File: src/rtl/nios2_oci_dct_monitor.sv
// nios2_oci_dct_monitor
// Captures {dct_count, dct_buffer} snapshots from the Nios II OCI DCT stream
// into a show-ahead FIFO, counts dropped snapshots, and sequences an
// end-of-test drain (RUN -> ENDING -> DRAIN -> DONE).
//
// Ports:
//   clk, reset            clock and synchronous active-high reset
//   dct_buffer/dct_count  snapshot payload
//   dct_valid             snapshot strobe
//   test_ending           test finishing (level or pulse)
//   test_has_ended        test finished (level or pulse)
//   rd_ready              reader accepts head record
//   rd_valid/rd_data      head record (rd_data is 0 when empty)
//   level                 FIFO occupancy 0..DEPTH
//   overflow_cnt          saturating count of dropped snapshots
//   state                 0=RUN 1=ENDING 2=DRAIN 3=DONE
//   drained               high only in DONE
module nios2_oci_dct_monitor #(
  parameter int unsigned DCT_W = 30,
  parameter int unsigned CNT_W = 4,
  parameter int unsigned DEPTH = 16,
  parameter int unsigned OVF_W = 16
) (
  input  logic                       clk,
  input  logic                       reset,
  input  logic [DCT_W-1:0]           dct_buffer,
  input  logic [CNT_W-1:0]           dct_count,
  input  logic                       dct_valid,
  input  logic                       test_ending,
  input  logic                       test_has_ended,
  input  logic                       rd_ready,
  output logic                       rd_valid,
  output logic [CNT_W+DCT_W-1:0]     rd_data,
  output logic [$clog2(DEPTH):0]     level,
  output logic [OVF_W-1:0]           overflow_cnt,
  output logic [1:0]                 state,
  output logic                       drained
);

  localparam int unsigned AW = $clog2(DEPTH);
  localparam int unsigned LW = AW + 1;
  localparam int unsigned DW = CNT_W + DCT_W;

  typedef enum logic [1:0] {
    ST_RUN    = 2'd0,
    ST_ENDING = 2'd1,
    ST_DRAIN  = 2'd2,
    ST_DONE   = 2'd3
  } state_e;

  state_e          r_state;
  state_e          w_state_nxt;
  logic [DW-1:0]   r_mem [DEPTH];
  logic [AW-1:0]   r_wr_ptr;
  logic [AW-1:0]   r_rd_ptr;
  logic [LW-1:0]   r_level;
  logic [LW-1:0]   w_level_nxt;
  logic [OVF_W-1:0] r_ovf;
  logic            r_drained;

  logic w_cap;
  logic w_pop;
  logic w_full;
  logic w_push;
  logic w_drop;

  // Capture only while the test is still producing trace.
  assign w_cap  = dct_valid && (dct_count != '0) &&
                  ((r_state == ST_RUN) || (r_state == ST_ENDING));
  assign w_pop  = (r_level != '0) && rd_ready;
  assign w_full = (r_level == LW'(DEPTH));
  // A full FIFO still accepts when the head leaves in the same cycle.
  assign w_push = w_cap && (!w_full || w_pop);
  assign w_drop = w_cap && w_full && !w_pop;

  // Occupancy after this cycle's push/pop.
  always_comb begin
    w_level_nxt = r_level;
    if (w_push && !w_pop) begin
      w_level_nxt = r_level + LW'(1);
    end else if (w_pop && !w_push) begin
      w_level_nxt = r_level - LW'(1);
    end
  end

  // Next-state logic for the end-of-test sequence.
  always_comb begin
    w_state_nxt = r_state;
    case (r_state)
      ST_RUN: begin
        if (test_has_ended) begin
          w_state_nxt = ST_DRAIN;
        end else if (test_ending) begin
          w_state_nxt = ST_ENDING;
        end
      end
      ST_ENDING: begin
        if (test_has_ended) begin
          w_state_nxt = ST_DRAIN;
        end
      end
      ST_DRAIN: begin
        if (w_level_nxt == '0) begin
          w_state_nxt = ST_DONE;
        end
      end
      default: w_state_nxt = ST_DONE;
    endcase
  end

  // State, pointers, occupancy and overflow counter.
  always_ff @(posedge clk) begin
    if (reset) begin
      r_state   <= ST_RUN;
      r_wr_ptr  <= '0;
      r_rd_ptr  <= '0;
      r_level   <= '0;
      r_ovf     <= '0;
      r_drained <= 1'b0;
    end else begin
      r_state   <= w_state_nxt;
      r_level   <= w_level_nxt;
      r_drained <= (w_state_nxt == ST_DONE);
      if (w_push) begin
        r_wr_ptr <= r_wr_ptr + AW'(1);
      end
      if (w_pop) begin
        r_rd_ptr <= r_rd_ptr + AW'(1);
      end
      if (w_drop && !(&r_ovf)) begin
        r_ovf <= r_ovf + OVF_W'(1);
      end
    end
  end

  // Storage is intentionally not reset; pointers define what is valid.
  always_ff @(posedge clk) begin
    if (w_push) begin
      r_mem[r_wr_ptr] <= {dct_count, dct_buffer};
    end
  end

  assign rd_valid     = (r_level != '0);
  assign rd_data      = rd_valid ? r_mem[r_rd_ptr] : '0;
  assign level        = r_level;
  assign overflow_cnt = r_ovf;
  assign state        = r_state;
  assign drained      = r_drained;

endmodule

File: config.mk
export PLATFORM = ihp-sg13g2
export DESIGN_NAME = nios2_oci_dct_monitor
export DESIGN_NICKNAME = d
export VERILOG_FILES = /design/src/rtl/nios2_oci_dct_monitor.sv
export SDC_FILE = /design/constraint.sdc
export NUM_CORES = 1
export LEC_CHECK = 0
export BUFFER_PORTS_ARGS = -buffer_cell sg13g2_buf_2
export CORE_MARGIN = 20
export CORE_UTILIZATION = 60
export DETAILED_ROUTE_END_ITERATION = 12
export GPL_ROUTABILITY_DRIVEN = 0
export GPL_TIMING_DRIVEN = 0
export PLACE_DENSITY = 0.81
export SKIP_LAST_GASP = 1
export SLEW_MARGIN = 0
export SYNTH_ARGS = -nofsm -noshare
export SYNTH_HDL_FRONTEND = slang
export SYNTH_SLANG_ARGS = --single-unit
File: constraint.sdc
create_clock -name clk -period 3.97 [get_ports clk]
set_clock_uncertainty 0.1 [all_clocks]
set_input_delay 0.5955 -clock clk [delete_from_list [all_inputs] [get_ports clk]]
set_output_delay 0.5955 -clock clk [all_outputs]
set_load 0.02 [all_outputs]
* Word-level counts from Yosys, hierarchy flattened *
Memories as Yosys holds them, arrays and structs flattened. A register that Yosys moved wholly into a read port is not among the register bits.
Cells that the tools add are included.

operators by class
  add/subtract/negate cells = 5
  equality and inequality tests = 4
  mux-type cells = 12
  reduce and logical (&&, ||, !) cells = 20

operators with widths
  cell                     number
  $mux W34                 1
  $add A16 B1 Y16 const B  1
  $reduce_and A16 Y1       1
  $mux W5                  2
  $logic_and A1 B1 Y1      9
  $add A4 B1 Y4 const B    2
  $mux W2                  4
  $mux W4                  2
  $pmux W2 S3              1
  $add A5 B1 Y5 const B    1
  $eq A5 B5 Y1 const B     1
  $logic_not A5 Y1         1
  $reduce_bool A5 Y1       1
  $sub A5 B1 Y5 const B    1
  $eq A2 B2 Y1 const B     2
  $logic_not A1 Y1         4
  $reduce_bool A4 Y1       1
  $eq A2 B1 Y1 const B     1
  $logic_not A2 Y1         1
  $logic_or A1 B1 Y1       2
  $mux W1                  2

storage, ports and cells
  bits in registers = 32
  bits in writable memories = 544
  input bits = 40
  output and inout bits = 59
  logic and storage cells = 48
  memories = 1

memories
  name   depth  width  rd ports  clocked after Yosys merged registers in  wr ports  RTL line  source
  r_mem  16     34     1         1                                        1         53        logic [DW-1:0] r_mem [DEPTH];

* Logic depth before layout (Yosys ltp) *
Gate-level depths: netlist (run 1).

  word-level depth = 12
  depth in mapped cells = 10
  depth with buffers taken out = 5

* Least setup slack after synthesis (run 1) *
Ideal clock, no wire load.

  path type = register to output
  from = register with a tool-made name
  to = output rd_data[11]
  arrival time = 1.216 ns
  data required time = 3.274 ns
  setup slack = 2.059 ns
  stages on the path, launching flop included = 7
  path buffers = 3
  cell sequence = dfrbpq_1 -> buf_1 -> buf_2 -> buf_2 -> mux4_1 -> mux4_1 -> and2_1

RTL lines
  what           RTL line  source
  end, declared  33        output logic [CNT_W+DCT_W-1:0] rd_data,

==> results.md, run 1 <==
- Status: finished, violations left
- Violated checks: fanout limit
- Core footprint: between 80000 and 90000 sq um
- Reg2Reg Launch Point: level[0]
- Leading cell types by count after synthesis: 580 x dfrbpq_1, 555 x mux2_1, 165 x mux4_1
- Clock tree from TritonCTS: built
- CP required: 3.27 ns
- Max-fanout violation count: 1
- Vias: 16300
- Die X: approximately 330 um
- Hold Vio Cnt, Final: 0
- Main synth FF type: dfrbpq_1
- Fin crit period: around 3.6 ns
- Relative slew margins: 76.0%
- Total chip power: approximately 16 mW
- Layout cell share with drive strength beyond 1: 10.9%
- Hold buffer count at cts: 0
- Total I/O pin count: 99
- Non-filler cells, final: 2620
- First-pass GRT wire length: ~140 mm
- Clk Latency, worst-skew pair: around 0.32 ns
- Syn_area_per_cell: 28.4 sq um
- Detailed placement HPWL: 73.4 mm
- Final setup viols: 0
- RSZ-0062 raised after global routing: no
- Worst hold path class: flop to flop
- Mapped Area: 49500 sq um
- Crit Path Max Fanout: 8
- ANT nets after route: 0
- Max IR drop VDD: 5.45 mV
- LEAKAGE: 1830 nW
- Port bufs: 63
- Startpoint types: flop
- Final period utilization: 89.8%
- Die extent in y: 327 um
- Cell taking the most area after synthesis: dfrbpq_1
- Nets@finish: 2654
- Root Driver: buf_16
- CTS Buf Count: 90
- FF+latch count, synth: between 500 and 600
- Final Max Slew Viols: 0
- Synth top area share: a little under three fifths
- Dpl cells: between 2000 and 3000
- WL/cell: 37.5 um
- Final TNS setup: 0 ns
- Most common cell in the netlist: dfrbpq_1
- Pwr dens: 274 nW/um^2
- CP Capture Type: output pin
- Top Metal Used: Metal5
- Die area: 107000 sq um
- CTS max path bufs: 3
- Initial Utilization: between 60% and 70%
- Largest cells by area after synthesis: dfrbpq_1 57%, mux2_1 20%, mux4_1 13%, buf_8 1.7%, buf_1 1.5%
- HP Start: r_mem[9][28]
- # Taps: 0
- CTS H-tree depth: 4
- Metal4 routed WL: around 2.5 mm
- Metal3 Wirelength: between 40 and 50 mm
- Initial antenna violation count: 0
- Total Wirelength: approximately 100 mm
- Final worst setup slack: 0.406 ns
- Yosys warning count: 1
- Cell row count: 75
- Resized cells post-CTS: 0
- Area growth syn-to-layout: 20.5%
- Drt first pass iters: 5
- Fmax: 281 MHz
- Avg Vias per Cell: 6.22
- Max-cap violations: 0
- CTS clk-pin slew, worst paths: 0.02 ns
- N_diodes: 0
- Mapped Cells: 1745
- Clock Sinks: 580
- Largest net degree at the start of global routing: 17
- Worst-margin pin slew: around 0.6 ns
- GRT Overall Usage: between 10% and 20%
- Register area share after synthesis: between 50 and 60%
- Synth unique cells: 38
- Vias in the first global route: 17600
- Metal2 wire length: 53.7 mm
- Arrival @ worst endpoint: roughly 2.9 ns
- WS Path Type: flop to output pin
- Post-route DRC: 0
- Post-CTS Setup Bufs: 0
- Pre-CTS setup slack: 0.780 ns
- Grt total ovfl: 0
- Initial drt markers: 824
[power by group]
part           internal [mW]  switching, mW
combinational           1.22           1.16
clock                   3.55           1.76
sequential              8.53          0.163
total                   13.3           3.08
[cell families (layout without fill, tap and decap cells)]
kind of cell           Yosys count  after routing  share of synthesized area, %
AO/OA/AOI/OAI                   43             43                         0.875
XOR/XNOR                         9              9                         0.264
buffers and inverters          224            520                          5.13
flip-flops                     580            580                          57.4
multiplexers                   720            720                          33.0
other                            1            580                        0.0147
AND/OR/NAND/NOR                168            168                          3.34
[layer usage]
layer   vias to the layer above  GRT usage (%)
Metal4                        6          0.493
Metal1                     8224              -
Metal3                      277           18.4
Metal5                        -         0.0446
Metal2                     7795           29.6
[cells in the final DEF, fill, tap and decap left out, drive strengths merged]
master and n:
mux4 165, buf 508, nor4 10, xor2 6
mux2 555, a22oi 1, nand4 10, tiehi 580
o21ai 10, nand3 14, nand2 20, or4 3
dfrbpq 580, and4 7, nor3 11, a21oi 25
and2 31, or3 9, nor2b 13, a21o 1
xnor2 3, nand2b 4, nand3b 2, and3 3
a221oi 6, nor2 30, inv 12, or2 1
[registers in the layout (all words and copies together) (netlist names), named ones only]
register      flops
r_wr_ptr          4
r_mem           544
state             2
level             5
overflow_cnt     16
r_rd_ptr          4
drained           1
[stage by stage]
step                area, sq um  utilization, %  hold WS [ns]
global placement          54300            66.7         0.208
finish                    59700            73.4         0.215
global route              59700            73.4         0.222
detailed placement        55300            67.9         0.209
CTS                       59700            73.4         0.217
floorplan                 53700               -         0.199
[area by class of cell]
type | count | area [sq um]
sequential | 580 | 28400
tie | 580 | 4210
fill | 3070 | 21700
inverter | 11 | 59.9
clock buffer | 97 | 4400
buffer | 213 | 2480
clock inverter | 1 | 10.9
timing repair buffer | 198 | 1550
multi-input combinational | 940 | 18600
[worst max-delay path, cell delays in order, from the launching register on]
cell	delay (ns)
dfrbpq_1	0.17
buf_2	0.15
buf_2	0.15
buf_1	0.35
buf_2	0.22
buf_1	0.30
buf_2	0.19
buf_1	0.32
a21oi_1	0.14
a221oi_1	0.35
buf_2	0.20
[path summary, 6_finish.rpt]
kind	to	slack, ns	cells past startpoint
setup reg to reg	r_mem[9][21]	1.98	10
setup / recovery	rd_data[24]	0.41	10
hold / removal	r_mem[9][28]	0.21	1
hold reg to reg	r_mem[9][28]	0.21	1
Note: power is estimated with default switching activity, not from simulation.
==> run 2, diff against run 1 <==
==> constraint.sdc (replaced) <==
create_clock -name clk -period 3.65 [get_ports clk]
set_clock_uncertainty 0.1 [all_clocks]
set_input_delay 0.5475 -clock clk [delete_from_list [all_inputs] [get_ports clk]]
set_output_delay 0.5475 -clock clk [all_outputs]
set_load 0.02 [all_outputs]
==> results.md, run 2 (synthesis gave the netlist of run 1 again) <==
- Vias in the first global route: between 15000 and 20000
- Port bufs: 63
- Clk Latency, worst-skew pair: 0.32 ns
- WS Path Type: flop to output pin
- Detailed placement HPWL: 73.4 mm
- Total I/O pin count: 99
- Biggest register: r_mem
- Hold buffer count at cts: 0
- Avg Vias per Cell: 6.22
- Sw Pwr: 3.35 mW
- Combinational share of power: 14.5%
- R2R Setup Slk: 1.66 ns
- # Taps: 0
- Relative slew margins: 76.0%
- Cell row count: 75
- Initial antenna violation count: 0
- N_diodes: 0
- Final TNS setup: 0 ns
- Fmax: between 200 and 300 MHz
- CTS Buf Count: 90
- Die X: 327 um
- Die area: 107000 sq um
- WL/cell: between 30 and 40 um
- Metal2 wire length: 53.8 mm
- Violated checks: fanout limit
- Worst hold path class: flop to flop
- Final period utilization: 92.1%
- Crit Path Max Fanout: 8
- CTS max path bufs: 3
- Status: finished, violations left
- Largest register FFs: 544
- Register Area: 28400 sq um
- Startpoint types: flop
- Max IR drop VDD: 5.95 mV
- Max-fanout violation count: 1
- Worst hold path endpoint: r_mem[9][28]
- Most frequent cells in the layout: 580 x dfrbpq_1, 580 x tiehi, 555 x mux2_1, 237 x buf_1, 165 x mux4_1
- Worst-margin pin slew: 0.601 ns
- ANT nets after route: 0
- Multi-input logic area: 18600 sq um
- Final Max Slew Viols: 0
- Pre-CTS setup slack: 0.508 ns
- Clock power share: 32.4%
- Area growth syn-to-layout: 20.5%
- WHS Path Cells: 1
- Fin crit period: 3.36 ns
- Sw Share: 18.8%
- Fillers: slightly above 3000
- Nets@finish: 2654
- LEAKAGE: around 1800 nW
- CP Capture Type: output pin
- Pwr dens: 298 nW/um^2
- CTS H-tree depth: 4
- Metal4 routed WL: 2.33 mm
- Initial drt markers: 806
- First-pass GRT wire length: 144 mm
- Total chip power: 17.8 mW
- Core footprint: between 80000 and 90000 sq um
- Clock Sinks: 580
- Root Driver: buf_16
- Final setup viols: 0
- Drt first pass iters: 5
- Final worst setup slack: 0.289 ns
- CP required: about 3 ns
- Clock tree from TritonCTS: built
- CTS clk-pin slew, worst paths: ~0.020 ns
- Total Wirelength: 98.2 mm
- Reg2Reg Launch Point: level[0]
- Internal: 14.5 mW
- GRT Overall Usage: 11.8%
- RSZ-0062 raised after global routing: no
- Largest net degree at the start of global routing: 17
- Die extent in y: approximately 330 um
- Hold Vio Cnt, Final: 0
- HP Start: r_mem[9][28]
- Max-cap violations: 0
- Vias: about 16000
- Grt total ovfl: 0
- Metal3 Wirelength: roughly 42 mm
- Reg-to-reg endpoint: r_mem[9][21]
- Register share of total power: 53.1%
- Post-route DRC: 0
- Worst r2r path cells: 10
- Initial Utilization: 60.9%
- Layout cell share with drive strength beyond 1: 10.9%
- Arrival @ worst endpoint: 2.71 ns
## run 2: critical path: stages (launching register included)
cell      delay, ns
dfrbpq_1       0.17
buf_2          0.15
buf_2          0.14
buf_2          0.23
buf_2          0.18
buf_1          0.31
buf_2          0.19
buf_1          0.32
a21oi_1        0.14
a221oi_1       0.35
buf_2          0.20
## run 2: worst max path at each step
stage,startpoint,to,cells past startpoint
floorplan,flop,rd_data[11],6
global placement,flop,rd_data[10],7
detailed placement,flop,rd_data[15],10
CTS,flop,rd_data[15],10
global route,flop,rd_data[15],10
finish,flop,rd_data[21],10
## run 2: what timing repair did
action / CTS / global route
setup buffers: 0 / 0
gates resized for setup: 0 / 1
endpoints found under the setup margin: 0 / 1
## run 2: metal layers
| layer | part of all wire, % | vias up | track usage (%) |
|---|---|---|---|
| Metal1 | - | 8229 | - |
| Metal2 | 55 | 7781 | 29.6 |
| Metal3 | 43 | 276 | 18.4 |
| Metal4 | 2.4 | 6 | 0.493 |
| Metal5 | 0.11 | - | 0.0446 |
## run 2: through the flow
| step | instance area [sq um] | std cells | hold slack [ns] | util [%] |
|---|---|---|---|---|
| global placement | 54300 | 2387 | 0.208 | 66.7 |
| CTS | 59700 | 2620 | 0.217 | 73.4 |
| global route | 59700 | 2620 | 0.222 | 73.4 |
| detailed placement | 55300 | 2522 | 0.209 | 67.9 |
| floorplan | 53700 | 2324 | 0.199 | - |
| finish | 59700 | 2620 | 0.215 | 73.4 |
## run 2: final cells by class
class                   count  share of cell area, %
clock buffers              97                   7.37
tie cells                 580                   7.05
clock inverters             1                 0.0182
repair buffers            198                   2.60
inverters                  11                  0.100
flip-flops and latches    580                   47.6
multi-input cells         940                   31.1
plain buffers             213                   4.16
## run 2: power by group through the flow
stage | Clock (mW) | Combinational [mW] | Sequential [mW]
6_report | 5.77 | 2.59 | 9.46
2_1_floorplan | 0 | 1.76 | 9.46
3_5_place_dp | 0 | 2.58 | 9.52
4_1_cts | 5.77 | 2.60 | 9.45
3_3_place_gp | 0 | 2.46 | 9.49
5_1_grt | 5.99 | 2.77 | 9.48
